[src/rtl/alu_issue_stage.sv]
// ALU issue stage: decodes RV64 base ALU, branch and Zba ops into the
// execute-stage ALU controls behind a valid/ready ID/EX register.
package alu_issue_pkg;

  localparam logic [3:0] ALU_ADD    = 4'b0000;
  localparam logic [3:0] ALU_SUB    = 4'b0001;
  localparam logic [3:0] ALU_AND    = 4'b0010;
  localparam logic [3:0] ALU_OR     = 4'b0011;
  localparam logic [3:0] ALU_SLT    = 4'b0100;
  localparam logic [3:0] ALU_XOR    = 4'b0101;
  localparam logic [3:0] ALU_SH1ADD = 4'b1000;
  localparam logic [3:0] ALU_SH2ADD = 4'b1001;
  localparam logic [3:0] ALU_SH3ADD = 4'b1010;
  localparam logic [3:0] ALU_ADDUW  = 4'b1011;

  localparam logic [6:0] OPC_OP     = 7'b0110011;
  localparam logic [6:0] OPC_OP32   = 7'b0111011;
  localparam logic [6:0] OPC_OPIMM  = 7'b0010011;
  localparam logic [6:0] OPC_BRANCH = 7'b1100011;

  typedef struct packed {
    logic [63:0] srcA;
    logic [63:0] srcB;
    logic [3:0]  aluCtl;
    logic [2:0]  funct3;
    logic [4:0]  rd;
    logic        regWrite;
    logic        branch;
    logic        illegal;
  } id_ex_t;

endpackage

module alu_issue_stage
  import alu_issue_pkg::*;
#(
  parameter int CNT_W = 16
) (
  input  logic             clk,
  input  logic             rst_n,
  input  logic [31:0]      InstrD,
  input  logic [63:0]      RD1D,
  input  logic [63:0]      RD2D,
  input  logic             ValidD,
  output logic             ReadyD,
  input  logic             FlushE,
  output logic             ValidE,
  input  logic             ReadyE,
  output logic [63:0]      SrcAE,
  output logic [63:0]      SrcBE,
  output logic [3:0]       ALUControlE,
  output logic [2:0]       funct3E,
  output logic [4:0]       RdE,
  output logic             RegWriteE,
  output logic             BranchE,
  output logic             IllegalE,
  output logic [CNT_W-1:0] ZbaCountE
);

  logic [6:0] opcode;
  logic [2:0] f3;
  logic [6:0] f7;
  logic       isOp;
  logic       isOp32;
  logic       isImm;
  logic       isBr;
  logic       legal;
  logic [3:0] aluSel;
  logic       isZba;
  logic       accept;
  id_ex_t     dec;
  id_ex_t     exReg;
  logic       validReg;
  logic [CNT_W-1:0] zbaCnt;

  assign opcode = InstrD[6:0];
  assign f3     = InstrD[14:12];
  assign f7     = InstrD[31:25];
  assign isOp   = (opcode == OPC_OP);
  assign isOp32 = (opcode == OPC_OP32);
  assign isImm  = (opcode == OPC_OPIMM);
  assign isBr   = (opcode == OPC_BRANCH);

  // Select ALU code and legality from opcode/funct fields
  always_comb begin
    legal  = 1'b0;
    aluSel = ALU_ADD;
    unique case (1'b1)
      isOp: begin
        unique case ({f7, f3})
          {7'h00, 3'b000}: begin legal = 1'b1; aluSel = ALU_ADD;    end
          {7'h00, 3'b010}: begin legal = 1'b1; aluSel = ALU_SLT;    end
          {7'h00, 3'b100}: begin legal = 1'b1; aluSel = ALU_XOR;    end
          {7'h00, 3'b110}: begin legal = 1'b1; aluSel = ALU_OR;     end
          {7'h00, 3'b111}: begin legal = 1'b1; aluSel = ALU_AND;    end
          {7'h20, 3'b000}: begin legal = 1'b1; aluSel = ALU_SUB;    end
          {7'h10, 3'b010}: begin legal = 1'b1; aluSel = ALU_SH1ADD; end
          {7'h10, 3'b100}: begin legal = 1'b1; aluSel = ALU_SH2ADD; end
          {7'h10, 3'b110}: begin legal = 1'b1; aluSel = ALU_SH3ADD; end
          default: ;
        endcase
      end
      isOp32: begin
        if ({f7, f3} == {7'h04, 3'b000}) begin
          legal  = 1'b1;
          aluSel = ALU_ADDUW;
        end
      end
      isImm: begin
        unique case (f3)
          3'b000: begin legal = 1'b1; aluSel = ALU_ADD; end
          3'b010: begin legal = 1'b1; aluSel = ALU_SLT; end
          3'b100: begin legal = 1'b1; aluSel = ALU_XOR; end
          3'b110: begin legal = 1'b1; aluSel = ALU_OR;  end
          3'b111: begin legal = 1'b1; aluSel = ALU_AND; end
          default: ;
        endcase
      end
      isBr: begin
        unique case (f3)
          3'b000, 3'b001, 3'b100, 3'b101: begin
            legal  = 1'b1;
            aluSel = ALU_SUB;
          end
          default: ;
        endcase
      end
      default: ;
    endcase
  end

  // Build the ID/EX payload; illegal ops keep reg-reg operands
  always_comb begin
    dec          = '0;
    dec.srcA     = RD1D;
    dec.srcB     = (legal && isImm) ?
                   {{52{InstrD[31]}}, InstrD[31:20]} : RD2D;
    dec.aluCtl   = aluSel;
    dec.funct3   = (legal && isBr) ? f3 : 3'b010;
    dec.rd       = InstrD[11:7];
    dec.regWrite = legal && !isBr;
    dec.branch   = legal && isBr;
    dec.illegal  = !legal;
  end

  assign isZba  = legal && aluSel[3];
  assign ReadyD = !validReg || ReadyE;
  assign accept = ValidD && ReadyD && !FlushE;

  // Valid bit: flush wins, then accept, then drain on ReadyE
  always_ff @(posedge clk or negedge rst_n) begin
    if (!rst_n) begin
      validReg <= 1'b0;
    end else if (FlushE) begin
      validReg <= 1'b0;
    end else if (accept) begin
      validReg <= 1'b1;
    end else if (ReadyE) begin
      validReg <= 1'b0;
    end
  end

  // Payload only moves on accept so stalls and drains hold it
  always_ff @(posedge clk or negedge rst_n) begin
    if (!rst_n) begin
      exReg        <= '0;
      exReg.funct3 <= 3'b010;
    end else if (accept) begin
      exReg <= dec;
    end
  end

  // Saturating count of accepted Zba ops
  always_ff @(posedge clk or negedge rst_n) begin
    if (!rst_n) begin
      zbaCnt <= '0;
    end else if (accept && isZba && (zbaCnt != '1)) begin
      zbaCnt <= zbaCnt + 1'b1;
    end
  end

  assign ValidE      = validReg;
  assign SrcAE       = exReg.srcA;
  assign SrcBE       = exReg.srcB;
  assign ALUControlE = exReg.aluCtl;
  assign funct3E     = exReg.funct3;
  assign RdE         = exReg.rd;
  assign RegWriteE   = exReg.regWrite;
  assign BranchE     = exReg.branch;
  assign IllegalE    = exReg.illegal;
  assign ZbaCountE   = zbaCnt;

endmodule

[config.mk]
export PLATFORM = ihp-sg13g2
export DESIGN_NAME = alu_issue_stage
export DESIGN_NICKNAME = d
export VERILOG_FILES = /design/src/rtl/alu_issue_stage.sv
export SDC_FILE = /design/constraint.sdc
export NUM_CORES = 1
export LEC_CHECK = 0
export CORE_MARGIN = 20
export CORE_UTILIZATION = 55
export CTS_CLUSTER_SIZE = 5
export DETAILED_ROUTE_END_ITERATION = 10
export DONT_BUFFER_PORTS = 1
export GPL_TIMING_DRIVEN = 0
export PLACE_DENSITY = 0.74
export SLEW_MARGIN = 40
export SYNTH_ARGS = -nofsm -noshare
export SYNTH_HDL_FRONTEND = slang
export SYNTH_SLANG_ARGS = --single-unit
[constraint.sdc]
create_clock -name clk -period 1.5 [get_ports clk]
set_clock_uncertainty 0.2 [all_clocks]
set_input_delay 0.15 -clock clk [delete_from_list [all_inputs] [get_ports clk]]
set_output_delay 0.15 -clock clk [all_outputs]
set_load 0.02 [all_outputs]
[ihp-sg13g2_excerpts/config.mk]
# Excerpt of ihp-sg13g2/config.mk
# The design's config.mk overrides what is set with ?=.
export DONT_USE_CELLS += \
sg13g2_lgcp_1 \
sg13g2_sighold \
sg13g2_slgcp_1 \
sg13g2_dfrbp_2
export CORE_MARGIN ?= 17.5
export PLACE_DENSITY ?= 0.65
export MIN_ROUTING_LAYER    ?= Metal2
export MAX_ROUTING_LAYER    ?= Metal5
[ihp-sg13g2_excerpts/tech.lef]
# Excerpt of ihp-sg13g2/lef/sg13g2_tech.lef
LAYER Metal2
  TYPE ROUTING ;
  DIRECTION VERTICAL ;
  PITCH 0.48 ;
  WIDTH 0.20 ;
END Metal2
LAYER Metal3
  TYPE ROUTING ;
  DIRECTION HORIZONTAL ;
  PITCH 0.42 ;
  WIDTH 0.20 ;
END Metal3
LAYER Metal4
  TYPE ROUTING ;
  DIRECTION VERTICAL ;
  PITCH 0.48 ;
  WIDTH 0.20 ;
END Metal4
LAYER Metal5
  TYPE ROUTING ;
  DIRECTION HORIZONTAL ;
  PITCH 0.42 ;
  WIDTH 0.20 ;
END Metal5
# Excerpt of ihp-sg13g2/lef/sg13g2_stdcell.lef
SITE CoreSite
  CLASS CORE ;
  SIZE 0.48 BY 3.78 ;
END CoreSite
[ihp-sg13g2_excerpts/setRC.tcl]
# Excerpt of ihp-sg13g2/setRC.tcl
# kohm/um and pF/um, for estimates until the routed wires are extracted.
set_layer_rc -layer Metal2 -resistance 2.53519E-03 -capacitance 1.69121E-04
set_layer_rc -layer Metal3 -resistance 1.54329E-03 -capacitance 1.82832E-04
set_layer_rc -layer Metal4 -resistance 6.31424E-04 -capacitance 1.66454E-04
set_layer_rc -layer Metal5 -resistance 6.84051E-04 -capacitance 8.57431E-05
set_wire_rc -signal -resistance 2.07259E-03 -capacitance 1.73072E-04
set_wire_rc -clock -resistance 2.48603E-03 -capacitance 1.44812E-04
[ihp-sg13g2_excerpts/cells.lib]
/* Parts of the Liberty data used for synthesis and timing (excerpt, values as in the source).
   Cells: for some kinds of gate, the type with the most total area after synthesis of run 1. It
   also covers part of the worst setup path after synthesis of run 1. Delay tables are given for
   some arcs of that path. Of an arc's conditions, only those that set its delay on the path are
   kept. The other tables are samples, cut to their first index points. Everything else is left out.
   */
/* ihp-sg13g2/lib/sg13g2_stdcell_typ_1p20V_25C.lib */
library (sg13g2_stdcell_typ_1p20V_25C) {
  delay_model : table_lookup;
  capacitive_load_unit (1,pf);
  leakage_power_unit : "1pW";
  time_unit : "1ns";
  voltage_unit : "1V";
  nom_temperature : 25;
  nom_voltage : 1.2;
  operating_conditions (sg13g2_stdcell_typ_1p20V_25C) {
    process : 1;
    temperature : 25;
    voltage : 1.2;
  }
  power_lut_template (POWER_7x7ds1) {
    variable_1 : input_transition_time;
    variable_2 : total_output_net_capacitance;
  }
  lu_table_template (TIMING_DELAY_7x7ds1) {
    variable_1 : input_net_transition;
    variable_2 : total_output_net_capacitance;
  }
  power_lut_template (passive_POWER_7x1ds1) {
    variable_1 : input_transition_time;
  }
  cell (sg13g2_a21oi_1) {
    area : 9.072;
    cell_leakage_power : 114.477;
    pin (Y) {
      direction : "output";
      function : "!((A1*A2)+B1)";
    }
    pin (A1) {
      direction : "input";
      capacitance : 0.00301392;
      rise_capacitance : 0.00298592;
      fall_capacitance : 0.00304192;
    }
    pin (A2) {
      direction : "input";
      capacitance : 0.00304949;
      rise_capacitance : 0.00309582;
      fall_capacitance : 0.00300316;
    }
    pin (B1) {
      direction : "input";
      capacitance : 0.00287829;
      rise_capacitance : 0.0029488;
      fall_capacitance : 0.00280779;
    }
  }
  cell (sg13g2_buf_16) {
    area : 45.36;
    pin (X) {
      direction : "output";
      function : "A";
      timing () {
        related_pin : "A";
        timing_sense : positive_unate;
        timing_type : combinational;
        cell_fall (TIMING_DELAY_7x7ds1) {
          index_1 ("0.0186, 0.0966, 0.174, 0.3294, 0.6408, 1.263, 2.5074");
          index_2 ("0.001, 0.3744, 0.624, 1.0368, 1.728, 2.88, 4.8");
          values ( \
            "0.0631229, 0.12956, 0.165312, 0.223308, 0.320019, 0.480939, 0.749005", \
            "0.100157, 0.167888, 0.203552, 0.261638, 0.358405, 0.519348, 0.78702", \
            "0.124746, 0.194519, 0.230303, 0.288416, 0.385101, 0.546034, 0.813954", \
            "0.160312, 0.234926, 0.270804, 0.328902, 0.425571, 0.586231, 0.854067", \
            "0.208986, 0.292811, 0.329244, 0.386726, 0.482565, 0.643289, 0.910704", \
            "0.26891, 0.367907, 0.406347, 0.464199, 0.560185, 0.719694, 0.985989", \
            "0.346639, 0.465055, 0.50836, 0.569306, 0.66554, 0.826143, 1.0922" \
          );
        }
      }
    }
    pin (A) {
      direction : "input";
      capacitance : 0.0170499;
      rise_capacitance : 0.0173358;
      fall_capacitance : 0.016764;
    }
  }
  cell (sg13g2_dfrbpq_1) {
    area : 48.9888;
    cell_leakage_power : 510.516;
    pin (Q) {
      direction : "output";
      function : "IQ";
      timing () {
        related_pin : "CLK";
        timing_sense : non_unate;
        timing_type : rising_edge;
        cell_rise (TIMING_DELAY_7x7ds1) {
          index_1 ("0.0186, 0.0966, 0.174, 0.3294, 0.6408, 1.263, 2.5074");
          index_2 ("0.001, 0.0234, 0.039, 0.0648, 0.108, 0.18, 0.3");
          values ( \
            "0.156312, 0.221556, 0.264872, 0.336742, 0.456284, 0.655461, 0.98727", \
            "0.193883, 0.259702, 0.303134, 0.374646, 0.494267, 0.693571, 1.02603", \
            "0.219552, 0.28525, 0.328671, 0.400172, 0.519756, 0.718981, 1.05283", \
            "0.258003, 0.323679, 0.367198, 0.438686, 0.558207, 0.75734, 1.0894", \
            "0.313349, 0.378983, 0.422406, 0.494019, 0.613563, 0.812697, 1.14462", \
            "0.389671, 0.455303, 0.498808, 0.570266, 0.689911, 0.889149, 1.22102", \
            "0.492522, 0.55849, 0.601935, 0.673454, 0.793027, 0.992345, 1.32417" \
          );
        }
      }
    }
    pin (CLK) {
      direction : "input";
      capacitance : 0.00276968;
      rise_capacitance : 0.00296935;
      fall_capacitance : 0.00253673;
      internal_power () {
        rise_power (passive_POWER_7x1ds1) {
          index_1 ("0.0186, 0.0966");
          values ( \
            "0.0110468, 0.0106605" \
          );
        }
      }
    }
    pin (D) {
      direction : "input";
      capacitance : 0.00141962;
      rise_capacitance : 0.00140953;
      fall_capacitance : 0.00142972;
    }
    pin (RESET_B) {
      direction : "input";
      capacitance : 0.00508666;
      rise_capacitance : 0.00509659;
      fall_capacitance : 0.00507838;
    }
    ff (IQ,IQN) {
      clear : "RESET_B'";
      clocked_on : "CLK";
      next_state : "D";
    }
  }
  cell (sg13g2_mux2_1) {
    area : 18.144;
    cell_leakage_power : 246.339;
    pin (X) {
      direction : "output";
      function : "(!S*A0)+(S*A1)";
      internal_power () {
        related_pin : "S";
        rise_power (POWER_7x7ds1) {
          index_1 ("0.0186, 0.0966, 0.174");
          index_2 ("0.001, 0.0234, 0.039");
          values ( \
            "0.00907677, 0.00945737, 0.00948487", \
            "0.00898543, 0.00934673, 0.00940513", \
            "0.00895423, 0.00924473, 0.00930633" \
          );
        }
      }
    }
    pin (A0) {
      direction : "input";
      capacitance : 0.00278055;
      rise_capacitance : 0.00282301;
      fall_capacitance : 0.00273808;
    }
    pin (A1) {
      direction : "input";
      capacitance : 0.00288461;
      rise_capacitance : 0.0029269;
      fall_capacitance : 0.00284232;
    }
    pin (S) {
      direction : "input";
      capacitance : 0.00505031;
      rise_capacitance : 0.00509659;
      fall_capacitance : 0.00500403;
    }
  }
  cell (sg13g2_o21ai_1) {
    area : 9.072;
    cell_leakage_power : 126.64;
    pin (Y) {
      direction : "output";
      function : "!((A1+A2)*B1)";
    }
    pin (A1) {
      direction : "input";
      capacitance : 0.00337155;
      rise_capacitance : 0.00346418;
      fall_capacitance : 0.00327892;
    }
    pin (A2) {
      direction : "input";
      capacitance : 0.0033406;
      rise_capacitance : 0.00352754;
      fall_capacitance : 0.00315366;
    }
    pin (B1) {
      direction : "input";
      capacitance : 0.00320963;
      rise_capacitance : 0.00329962;
      fall_capacitance : 0.00311964;
    }
  }
  cell (sg13g2_xnor2_1) {
    area : 14.5152;
    pin (Y) {
      direction : "output";
      function : "!(A^B)";
      timing () {
        related_pin : "B";
        timing_sense : positive_unate;
        timing_type : combinational;
        when : "A";
        cell_rise (TIMING_DELAY_7x7ds1) {
          index_1 ("0.0186, 0.0966, 0.174, 0.3294, 0.6408, 1.263, 2.5074");
          index_2 ("0.001, 0.0234, 0.039, 0.0648, 0.108, 0.18, 0.3");
          values ( \
            "0.0680719, 0.134896, 0.177704, 0.248856, 0.36832, 0.567506, 0.899342", \
            "0.100331, 0.168662, 0.211868, 0.283028, 0.402285, 0.601294, 0.933372", \
            "0.121679, 0.190904, 0.234317, 0.305513, 0.424818, 0.623668, 0.955764", \
            "0.151833, 0.223555, 0.266759, 0.337825, 0.457747, 0.656362, 0.988317", \
            "0.193827, 0.272249, 0.315637, 0.386263, 0.505466, 0.704191, 1.03646", \
            "0.248798, 0.339586, 0.384086, 0.45566, 0.573466, 0.77121, 1.1025", \
            "0.320612, 0.432492, 0.480335, 0.552726, 0.672576, 0.87284, 1.20327" \
          );
        }
      }
    }
    pin (A) {
      direction : "input";
      capacitance : 0.00562179;
      rise_capacitance : 0.00565498;
      fall_capacitance : 0.0055886;
    }
    pin (B) {
      direction : "input";
      capacitance : 0.00508831;
      rise_capacitance : 0.00510961;
      fall_capacitance : 0.00506701;
    }
  }
}
=== Word level (Yosys, flattened, before mapping) ===
Cells that the tools add are included.

* Register bits: 160
* Bits of input ports: 165
* Output and inout port bits: 161
* Logic and storage cells: 65

* $add $sub $neg: 1
* Equal/unequal tests: 20
* Multiplexer cells: 15
* Reductions and logical operators: 19

{| class="wikitable"
|+ Operators by type and width
! operator !! number
|-
| 64-bit two-way mux || 1
|-
| 4-bit case mux with 8 select lines || 1
|-
| 10-bit by 3-bit == test with 1-bit output (second input constant) || 3
|-
| 10-bit by 8-bit == test with 1-bit output (second input constant) || 3
|-
| 16-bit by 1-bit adder with 16-bit output (second input constant) || 1
|-
| 16-bit inequality test (second input constant) || 1
|-
| 4-bit case mux with 4 select lines || 1
|-
| 7-bit by 6-bit == test with 1-bit output (second input constant) || 2
|-
| 3-bit == test (second input constant) || 4
|-
| 3-bit case mux with 4 select lines || 1
|-
| 10-bit by 2-bit == test with 1-bit output (second input constant) || 1
|-
| 10-bit by 6-bit == test with 1-bit output (second input constant) || 1
|-
| 10-bit by 9-bit == test with 1-bit output (second input constant) || 1
|-
| 10-bit logical NOT || 1
|-
| 9-bit OR reduction || 1
|-
| 1-bit logical AND || 8
|-
| 1-bit two-way mux || 8
|-
| 7-bit by 5-bit == test with 1-bit output (second input constant) || 1
|-
| 7-bit == test (second input constant) || 1
|-
| 5-bit OR reduction || 1
|-
| 1-bit logical NOT || 4
|-
| 4-bit two-way mux || 1
|-
| 1-bit case mux with 4 select lines || 1
|-
| 4-bit OR reduction || 1
|-
| other kinds (6) || 6
|}

=== Longest topological paths before layout ===
Gate-level depths: netlist of run 1.

* Depth after elaboration: 7
* Depth in mapped cells: 9

=== Worst setup path before layout of run 1 ===
Ideal clock, no wire load.

* Kind: register to register
* From: register zbaCnt[1], in the netlist ZbaCountE[1]
* To: register zbaCnt[2], in the netlist ZbaCountE[2]
* Library setup time: 0.127 ns
* Arrival time: 1.194 ns
* Required time: 1.173 ns
* Slack: -0.021 ns
* Cell stages (with the launch flop): 9
* Clock period less this slack: 1.521 ns
* Cell sequence: dfrbpq_1 -> nand4_1 -> nor2_2 -> and4_1 -> a22oi_1 -> buf_4 -> buf_16 -> nand3_1 -> xnor2_1

* Cells in the longest elaborated chain, start to end: 2
* Elaborated cells between the ends (all ways): 3
* Those cells by class: add/sub: 1; eq/ne: 1; reduce/logical: 1

{| class="wikitable"
|+ RTL lines
! element !! line !! source
|-
| from (decl) || 74 || <nowiki>logic [CNT_W-1:0] zbaCnt;</nowiki>
|-
| from (signal assigned) || 178 || <nowiki>zbaCnt <= zbaCnt + 1'b1;</nowiki>
|-
| branches (longest 2 deep; another with 16-bit by 1-bit adder with 16-bit output) || n/a ||
|}

Parallel ways; which one is timed is not known.
A chain may end at the register's enable or synchronous reset.

=== Worst setup path in the final report of run 1 ===
* From: input InstrD[5]
* To: register zbaCnt[3], in the netlist ZbaCountE[3]

* Cells in the longest elaborated chain, start to end: 5
* Elaborated cells between the ends (all ways): 9
* Those cells by class: eq/ne: 4; mux: 2; reduce/logical: 3

{| class="wikitable"
|+ RTL lines
! element !! line !! source
|-
| from (decl) || 41 || <nowiki>input logic [31:0] InstrD,</nowiki>
|-
| 7-bit == test, or another cell as far along || 82 || <nowiki>assign isBr = (opcode == OPC_BRANCH);</nowiki>
|-
| 1-bit case mux with 4 select lines or 4-bit case mux with 4 select lines (tied branches) || 88 || <nowiki>unique case (1'b1)</nowiki>
|-
| 1-bit logical AND (*) || 146 || <nowiki>assign isZba = legal && aluSel[3];</nowiki>
|-
| 1-bit logical AND (*) (2 in series) || 177 || <nowiki>end else if (accept && isZba && (zbaCnt != '1)) begin</nowiki>
|}

Mark *: on every way between the ends. The rest lies on a longest branch, timed or not.

=== Cells and area after synthesis of run 1, for the excerpt's cell types ===
{| class="wikitable"
|+ Cells by type
! cell !! number !! area (µm²)
|-
| dfrbpq_1 || 160 || 7838.2
|-
| mux2_1 || 89 || 1614.8
|-
| o21ai_1 || 62 || 562.5
|-
| a21oi_1 || 60 || 544.3
|-
| xnor2_1 || 13 || 188.7
|-
| buf_16 || 2 || 90.7
|-
| other types (25) || 196 || 1685.4
|-
| total || 582 || 12524.7
|}

=== Worst setup path after synthesis of run 1, arc by arc ===
Ideal clock, no wire load.

* Kind: register to register
* Clock arrival at the launching flip-flop: 0.0000 ns

{| class="wikitable"
|+ Arcs
! cell !! arc !! edge in and out !! input slew (ns) !! load capacitance (pF) !! cell delay (ns)
|-
| dfrbpq_1 || CLK to Q || rise to rise || 0.0000 || 0.0350 || 0.2447
|-
| nand4_1 || D to Y || rise to fall || 0.1497 || 0.0115 || 0.2081
|-
| nor2_2 || A to Y || fall to rise || 0.1761 || 0.0235 || 0.1616
|-
| and4_1 || B to X || rise to rise || 0.1276 || 0.0123 || 0.2090
|-
| a22oi_1 || B2 to Y || rise to fall || 0.0757 || 0.0036 || 0.0651
|-
| buf_4 || A to X || fall to fall || 0.0572 || 0.0276 || 0.0996
|-
| buf_16 || A to X || fall to fall || 0.0369 || 0.0308 || 0.0771
|-
| nand3_1 || C to Y || fall to rise || 0.0224 || 0.0051 || 0.0448
|-
| xnor2_1 || B to Y || rise to rise || 0.0553 || 0.0014 || 0.0845
|}

* Arrival time: 1.1945 ns
* Required time: 1.1731 ns
* Slack: -0.0214 ns

==> results of run 1 <==
per-stage QoR:
stage / area [sq um] / utilization [%] / power (W) / setup slack, ns
6_report: 17900 / 80.6 / 0.0128 / -0.118
3_5_place_dp: 12800 / 57.6 / 0.00766 / -0.548
4_1_cts: 17400 / 78.3 / 0.0125 / -0.136
5_1_grt: 17900 / 80.6 / 0.0131 / -0.182
2_1_floorplan: 12500 / - / 0.00737 / 0.000318
3_3_place_gp: 12500 / 56.4 / 0.00760 / -0.317
where the power goes:
group | internal, W | total [W] | switching (W)
clock | 0.00317 | 0.00469 | 0.00152
combinational | 0.000608 | 0.000965 | 0.000357
sequential | 0.00644 | 0.00713 | 0.000688
total | 0.0102 | 0.0128 | 0.00256
synthesized netlist by cell type:
| cell type | instances | area share, % |
|---|---|---|
| a21o_1 | 4 | 0.41 |
| a21oi_1 | 60 | 4.3 |
| a221oi_1 | 1 | 0.12 |
| a22oi_1 | 4 | 0.35 |
| and2_1 | 6 | 0.43 |
| and3_1 | 3 | 0.30 |
| and4_1 | 1 | 0.12 |
| buf_1 | 27 | 1.6 |
| buf_16 | 2 | 0.72 |
| buf_2 | 12 | 0.87 |
| buf_4 | 2 | 0.23 |
| dfrbpq_1 | 160 | 63 |
| inv_1 | 14 | 0.61 |
| mux2_1 | 89 | 13 |
| nand2_1 | 69 | 4.0 |
| nand2b_1 | 5 | 0.36 |
| nand3_1 | 11 | 0.80 |
| nand3b_1 | 2 | 0.20 |
| nand4_1 | 10 | 0.87 |
| nor2_1 | 4 | 0.23 |
| nor2_2 | 2 | 0.17 |
| nor2b_1 | 3 | 0.22 |
| nor3_1 | 6 | 0.43 |
| nor4_1 | 2 | 0.17 |
| nor4_2 | 2 | 0.35 |
| o21ai_1 | 62 | 4.5 |
| or2_2 | 1 | 0.087 |
| or3_1 | 1 | 0.10 |
| or4_1 | 2 | 0.23 |
| xnor2_1 | 13 | 1.5 |
| xor2_1 | 2 | 0.23 |
layout make-up:
type | count | area, sq um | area share (%)
buffer | 41 | 677 | 3.78
clock buffer | 50 | 1510 | 8.44
inverter | 14 | 76.2 | 0.425
multi-input combinational | 365 | 4220 | 23.6
sequential | 160 | 7850 | 43.8
timing repair buffer | 222 | 3580 | 20.0
metal layers:
metal	global-route usage [%]	wire, microns	vias up
Metal4	0.334	1720	5
Metal2	34.5	20000	3030
Metal5	0	45	-
Metal1	-	-	2696
Metal3	19.9	17000	261
final timing paths:
check | depth (start not counted) | end | slack, ns | from
worst max-delay path | 10 | ZbaCountE[3] | -0.12 | InstrD[5]
worst min-delay path | 0 | ZbaCountE[1] | -0.31 | rst_n
worst max register to register | 9 | ZbaCountE[3] | -0.11 | ValidE
worst min register to register | 1 | funct3E[1] | 0.12 | funct3E[1]
max in group asynchronous | 0 | SrcBE[18] | 1.27 | rst_n
min in group clk | 5 | RegWriteE | -0.03 | ValidD
flip-flops by register name (all words and copies together) (netlist names):
register,count
SrcBE,64
ZbaCountE,16
RegWriteE,1
funct3E,3
SrcAE,64
ValidE,1
IllegalE,1
ALUControlE,4
RdE,5
BranchE,1
critical path, stage by stage:
cell and delay [ns]:
dlygate4sd3_1 0.43, inv_1 0.10, nor3_1 0.14, nand4_1 0.17
a22oi_1 0.14, buf_4 0.13, buf_4 0.09, buf_8 0.07
nand4_1 0.13, xnor2_1 0.12
what timing repair did:
item | 4_1_cts | 5_1_grt
hold buffers | 137 | 24
gates resized for setup | 92 | 23
setup buffers | 23 | 22
setup endpoints to repair | 148 | 147
pin swaps | 8 | 7
hold endpoints to repair | 306 | 147
cells in the final DEF, fill, tap and decap left out, types with 5 or more instances in the layout:
cell             n
and2_1           5
buf_16          35
dfrbpq_2         7
inv_1           14
nand3_1         11
nand2_1         65
buf_1           44
xnor2_1         13
mux2_1          88
a21oi_1         60
dlygate4sd3_1  160
buf_4            9
nor3_1           5
buf_8           36
nand4_1         10
o21ai_1         62
buf_2           28
dfrbpq_1       153
logic make-up (layout without fill, tap and decap cells):
logic type	after synthesis	after routing	synth area share (%)
flip-flops	160	160	62.6
AO/OA/AOI/OAI	131	131	9.70
AND/OR/NAND/NOR	130	130	9.08
multiplexers	89	89	12.9
buffers and inverters	57	327	4.00
XOR/XNOR	15	15	1.74
==> impl_metrics.yaml, run 1 <==
grt:
  grt_remaining_overflow: 0
  grt_pass1_wl_microns: 52100
  grtUsageTotal_pct: 13.2
  grt_pass1_vias: 5787
  antenna_found_initial: 0
  grt_max_degree: 161
layout:
  nets: 1018
  nFillCells: 681
  layout.cells.non_filler: 852
  syn_to_final_growth_pct: 43.1
  diodes: 0
  drive_gt1_share_pct: 15.3
timing:
  worst_pin_slew_ns: 0.242
  rsz0062_at_grt: "true"
  drv_fanout: 1
  fin_crit_ns: 1.62
  slew_viol_final: 0
  tns_ns: -1.46
  fmax_mhz: 618
  fin_crit_sh_pct: 108
  max_slew_margin_pct: 90.4
  postLayoutSetupSlackWorst_ns: -0.118
  setup_viol: 36
  hold_violations: 164
  whs_ns: -0.314
logic_synthesis:
  yosys_warnings: 1
  seq_area_frac_synth_pct: 62.6
  synthCells: 582
  syn_area_per_cell_sq_um: 21.5
  synth_nets: 747
  yosysUniqueCellTypes: 31
  syn_area_sq_mm: 0.0125
  ys_ff_latch: 160
critical_path:
  start_kind: "input pin"
  required_ns: 1.55
  crit_fanout: 4
  arrival_ns: 1.67
  crit_path_end_kind: "flip-flop"
  criticalPathCategory: "in2reg"
flow_run:
  cap_violations: 0
floorplanning:
  die_w_microns: 191
  die_h_microns: 191
  num_io_pins: 326
  core_sq_mm: 0.0222
  tapCellCount: 0
  row_count: 39
  start_util_pct: 56.4
  dieArea_sq_mm: 0.0364
place:
  io_buffers: 0
  post-dp-hpwl_microns: 23800
  gp_congestion: 0.639
  dp_cells: 619
outcome:
  failed_checks: "hold timing, fanout limit, setup timing"
  outcome: "finished, violations left"
cts:
  cts_buffers: 49
  cts-root-buf: "buf_8"
  clk_latency_ns: 0.36
  cts_tree: "built"
  cts_htree_levels: 5
  clk_pin_slew_ns: 0.02
  clock_path_buffers: 3
  clock_sinks: 160
detailed_routing:
  drtPass1Iterations: 5
  drt-wirelength-per-cell_microns: 45.5
  ant_nets: 0
  vias: 5992
  routed_wl_microns: 38800
  initialDrtViolationCount: 514
  drc: 0
  vias_per_cell: 7.03
worst_hold_path:
  holdCritPathClass: "in2async"
pwr:
  ir_drop_mv: 8.58
  p_leak_nw: 490
  p_per_area_mw_per_mm2: 714
No activity file was read; power rests on OpenSTA's default activity.
==> run 2: changes to the inputs <==
- MAX_ROUTING_LAYER: not set -> Metal4
==> run 2 against run 1 <==
Compared with the run above: the flow still finishes with violations (hold timing, fanout limit, setup timing); die area is the same; via count shrank 0.42%; sequential share of layout area grew 0.18 points; sequential power is essentially flat; setup slack gained 0.0079 ns; cell area shrank 0.41%; routed wire length shrank 0.58%; non-clock buffer count shrank 5; critical path depth is the same; maximum frequency grew 0.49%; core utilization shrank 0.33 points; largest power group unchanged.
==> impl_metrics.yaml, run 2 (same netlist as run 1, synthesis figures left out) <==
outcome:
  outcome: "finished, violations left"
  failed_checks: "hold timing, fanout limit, setup timing"
timing:
  tns_ns: -1.56
  fin_crit_sh_pct: 107
  worst_pin_slew_ns: 0.244
  drv_fanout: 1
  setup_viol: 53
  slew_viol_final: 0
  fin_crit_ns: 1.61
  whs_ns: -0.303
  max_slew_margin_pct: 90.3
  postLayoutSetupSlackWorst_ns: -0.111
  hold_violations: 164
  rsz0062_at_grt: "true"
  fmax_mhz: 621
cts:
  cts_htree_levels: 5
  cts_buffers: 49
  clk_latency_ns: 0.37
  clk_pin_slew_ns: 0.03
  clock_path_buffers: 3
  cts_tree: "built"
  clock_sinks: 160
  cts-root-buf: "buf_8"
critical_path:
  start_kind: "input pin"
  required_ns: 1.53
  crit_fanout: 8
  crit_path_end_kind: "flip-flop"
  arrival_ns: 1.64
  worst-r2r-cell-count: 9
  criticalPathCategory: "in2reg"
detailed_routing:
  drt-wirelength-per-cell_microns: 45.5
  ant_nets: 0
  vias_per_cell: 7.04
  routed_wl_microns: 38500
  vias: 5967
  drt-metal2-wl_microns: 20000
  drc: 0
  wl_metal4_microns: 1700
  wl_metal3_microns: 16800
  drtPass1Iterations: 4
  initialDrtViolationCount: 591
grt:
  grt_remaining_overflow: 0
  grt_max_degree: 161
  antenna_found_initial: 0
  grt_pass1_wl_microns: 52300
  grtUsageTotal_pct: 18.4
  grt_pass1_vias: 5829
pwr:
  p_leak_nw: 490
  ir_drop_mv: 8.11
  p_per_area_mw_per_mm2: 715
place:
  post-dp-hpwl_microns: 23800
  dp_cells: 619
  postPlaceCellArea_sq_mm: 0.0128
  gp_congestion: 0.807
  io_buffers: 0
flow_run:
  cap_violations: 0
layout:
  stdcell_area_sq_mm: 0.0178
  syn_to_final_growth_pct: 42.5
  drive_gt1_share_pct: 15.3
  final_common_cell: "dlygate4sd3_1"
  diodes: 0
  layout.cells.non_filler: 847
  nets: 1013
  mostFrequentLayoutCells: "157 x dlygate4sd3_1, 153 x dfrbpq_1, 88 x mux2_1, 65 x nand2_1, 62 x o21ai_1"
floorplanning:
  start_util_pct: 56.4
  num_io_pins: 326
  die_h_microns: 191
  die_w_microns: 191
  row_count: 39
  core_sq_mm: 0.0222
  dieArea_sq_mm: 0.0364
  tapCellCount: 0
worst_hold_path:
  holdCritPathClass: "in2async"
==> run 2: changes by cell type in the layout (fill, tap and decap cells not counted) <==
cell and delta:
dlygate4sd3_1 -3, buf_16 -1, buf_4 -3, buf_2 +1
buf_8 +3, buf_1 -2
==> run 2: stage by stage <==
stage	total power [W]	util (%)	hold slack (ns)	setup slack, ns
3_3_place_gp	0.00760	56.4	0.00559	-0.317
3_5_place_dp	0.00766	57.6	0.00978	-0.548
6_report	0.0128	80.3	-0.303	-0.111
2_1_floorplan	0.00737	-	0.00272	0.000318
4_1_cts	0.0125	78.3	-0.300	-0.136
5_1_grt	0.0131	80.3	-0.282	-0.218
==> run 2: metal layers <==
layer | share of wire, % | track usage, %
Metal2 | 52 | 34.5
Metal5 | 0 | -
Metal4 | 4.4 | 0.482
Metal3 | 44 | 19.8
==> run 2: report_power, final <==
part	internal [W]	total, W	switching [W]
logic	0.000602	0.000956	0.000354
registers	0.00644	0.00713	0.000688
clock network	0.00317	0.00467	0.00150
==> run 2: what timing repair did <==
action | CTS | global route
setup buffers | 23 | 17
pin swaps | 8 | 7
endpoints found under the hold margin | 306 | 139
endpoints found under the setup margin | 148 | 147
resized for setup | 92 | 18
hold buffers | 137 | 21
==> run 2: cell type report <==
type / count / area (sq um)
flip-flops and latches: 160 / 7850
fillers: 700 / 4370
multi-input cells: 365 / 4220
repair buffers: 216 / 3510
clock buffers: 50 / 1510
plain buffers: 42 / 679
inverters: 14 / 76.2
==> run 2: path summary, 6_finish.rpt <==
kind                            slack, ns  startpoint             to
worst max register to register      -0.10      ValidE  ZbaCountE[12]
worst min-delay path                -0.30       rst_n   ZbaCountE[1]
worst min register to register       0.12  funct3E[1]     funct3E[1]
min in group clk                    -0.03      ValidD      RegWriteE
worst max-delay path                -0.11   InstrD[5]  ZbaCountE[12]
max in group asynchronous            1.23       rst_n      SrcBE[55]
==> run 2: worst max-delay path, cell delays in order <==
cell	delay [ns]
dlygate4sd3_1	0.43
inv_1	0.10
nor3_1	0.14
nand4_1	0.19
a22oi_1	0.14
buf_4	0.14
buf_16	0.08
buf_16	0.07
nand3_1	0.09
xnor2_1	0.12
==> run 3: changes to the inputs <==
- CORE_UTILIZATION: 55 -> 35
- PLACE_DENSITY: 0.74 -> 0.5
==> run 3 against run 2 <==
Compared with the run above: the run still ends with hold timing, fanout limit, setup timing unresolved; via count down 6.1%; core utilization decreased by 30 points; maximum frequency down 1.4%; clock power fell by 0.9%; total power down 1.1%; critical path type unchanged; largest cell class unchanged.
==> impl_metrics.yaml, run 3 (same netlist as run 1, synthesis figures left out) <==
cts:
  cts_buffers: 49
  clk_pin_slew_ns: 0.03
  clock_sinks: 160
  clock_path_buffers: 3
  cts-root-buf: "buf_8"
  cts_htree_levels: 5
  cts_tree: "built"
  clk_latency_ns: 0.36
timing:
  postLayoutSetupSlackWorst_ns: -0.133
  drv_fanout: 2
  hold_violations: 109
  fmax_mhz: 612
  whs_ns: -0.264
  worst_pin_slew_ns: 0.251
  slew_viol_final: 0
  fin_crit_ns: 1.63
  fin_crit_sh_pct: 109
  max_slew_margin_pct: 90.0
  rsz0062_at_grt: "true"
  setup_viol: 39
pwr:
  p_int_w: 0.0102
  netSwitchingFraction_pct: 19.3
  combPwrFrac_pct: 7.0
  pwr-share-seq_pct: 56.3
  power.switching_w: 0.00243
  ir_drop_mv: 8.04
  fin_total_pwr_w: 0.0126
  p_leak_nw: 1270
  p_clk_share_pct: 36.7
  p_per_area_mw_per_mm2: 719
place:
  io_buffers: 0
  post-dp-hpwl_microns: 25400
  gp_congestion: 0.702
  dp_cells: 619
  postPlaceCellArea_sq_mm: 0.0128
grt:
  antenna_found_initial: 0
  metal3_usage_pct: 12.9
  grtUsageTotal_pct: 11.9
  grt_pass1_vias: 5660
  grt_remaining_overflow: 0
  metal2_usage_pct: 22.2
  grt_pass1_wl_microns: 49200
  top_usage_layer: "Metal2"
  use_metal4_pct: 0.219
  grt_max_degree: 161
critical_path:
  slowest_stage: "dlygate4sd3_1"
  required_ns: 1.54
  criticalPathCategory: "in2reg"
  start_kind: "input pin"
  arrival_ns: 1.68
  crit_path_end_kind: "flip-flop"
  crit_fanout: 5
  path_delay_family: "buffers and inverters"
  critPathBufInv: 3
  regToRegSetupSlack_ns: -0.11
  cp_slowest_stage_delay_ns: 0.45
  crit_chain: "dlygate4sd3_1, nand3b_1, nor4_2, nand3_1, a22oi_1, buf_4, buf_8, nand4_1, xnor2_1"
detailed_routing:
  drt-wirelength-per-cell_microns: 43.5
  vias_per_cell: 6.63
  routed_wl_microns: 36700
  vias: 5601
  initialDrtViolationCount: 312
  ant_nets: 0
  drc: 0
  drtPass1Iterations: 5
flow_run:
  cap_violations: 0
floorplanning:
  num_io_pins: 326
  dieArea_sq_mm: 0.0525
  row_count: 49
  die_w_microns: 229
  die_h_microns: 229
  tapCellCount: 0
  start_util_pct: 35.8
  core_sq_mm: 0.0349
worst_hold_path:
  holdCritPathClass: "in2async"
layout:
  post-route-util_pct: 50.2
  layout.cells.non_filler: 845
  final_common_cell: "dlygate4sd3_1"
  nFillCells: 1811
  stdcell_area_sq_mm: 0.0175
  diodes: 0
  drive_gt1_share_pct: 14.6
  nets: 1011
  mostFrequentLayoutCells: "158 x dlygate4sd3_1, 152 x dfrbpq_1, 89 x mux2_1, 66 x nand2_1, 62 x o21ai_1"
  syn_to_final_growth_pct: 40.0
outcome:
  outcome: "finished, violations left"
  failed_checks: "hold timing, fanout limit, setup timing"
run 3: changes by cell type in the layout (fill, tap and decap cells not counted), sizes merged:
cell         delta
dlygate4sd3     +1
buf             -3
run 3: path summary, 6_finish.rpt:
kind | from | to | cells after the start
worst max-delay path | InstrD[3] | ZbaCountE[10] | 9
worst min-delay path | rst_n | SrcBE[29] | 0
worst max register to register | ValidE | ZbaCountE[10] | 8
worst min register to register | funct3E[1] | funct3E[1] | 1
max in group asynchronous | rst_n | SrcBE[11] | 3
min in group clk | InstrD[29] | ALUControlE[1] | 5
run 3: through the flow:
stage               setup slack [ns]  TNS [ns]
floorplan                   0.000318         0
global placement              -0.407    -40.69
detailed placement            -0.680    -65.65
CTS                           -0.204     -5.61
global route                  -0.220     -6.05
finish                        -0.133     -2.86
run 3: area by class of cell:
| cell class | count | area, sq um | share of cell area [%] |
|---|---|---|---|
| clock buffer | 50 | 1510 | 8.62 |
| inverter | 14 | 76.2 | 0.435 |
| timing repair buffer | 215 | 3420 | 19.5 |
| multi-input combinational | 365 | 4220 | 24.0 |
| sequential | 160 | 7850 | 44.8 |
| buffer | 41 | 455 | 2.60 |
run 3: what timing repair did:
action	in CTS	in global routing
endpoints found under the setup margin	153	130
endpoints found under the hold margin	306	79
gates resized for setup	73	15
pin swaps	9	3
hold buffers	137	24
setup buffers	70	4
run 3: power groups by stage:
stage	sequential [W]	clock [W]	combinational (W)
2_1_floorplan	0.00696	0	0.000411
3_3_place_gp	0.00714	0	0.000477
3_5_place_dp	0.00714	0	0.000516
4_1_cts	0.00710	0.00467	0.000802
5_1_grt	0.00715	0.00487	0.000959
6_report	0.00710	0.00463	0.000888
run 3: metal layers:
metal   up-vias  wire length (microns)
Metal4        0                   1200
Metal2     2770                  19500
Metal3      141                  16000
Metal5        -                      0
Metal1     2690                      -
run 3: worst reg2reg max path, stage by stage, from the launching register on:
cell	delay [ns]
dfrbpq_2	0.22
nand2b_2	0.10
and2_2	0.17
nand4_1	0.17
a22oi_1	0.13
buf_4	0.14
buf_8	0.08
nand4_1	0.15
xnor2_1	0.12
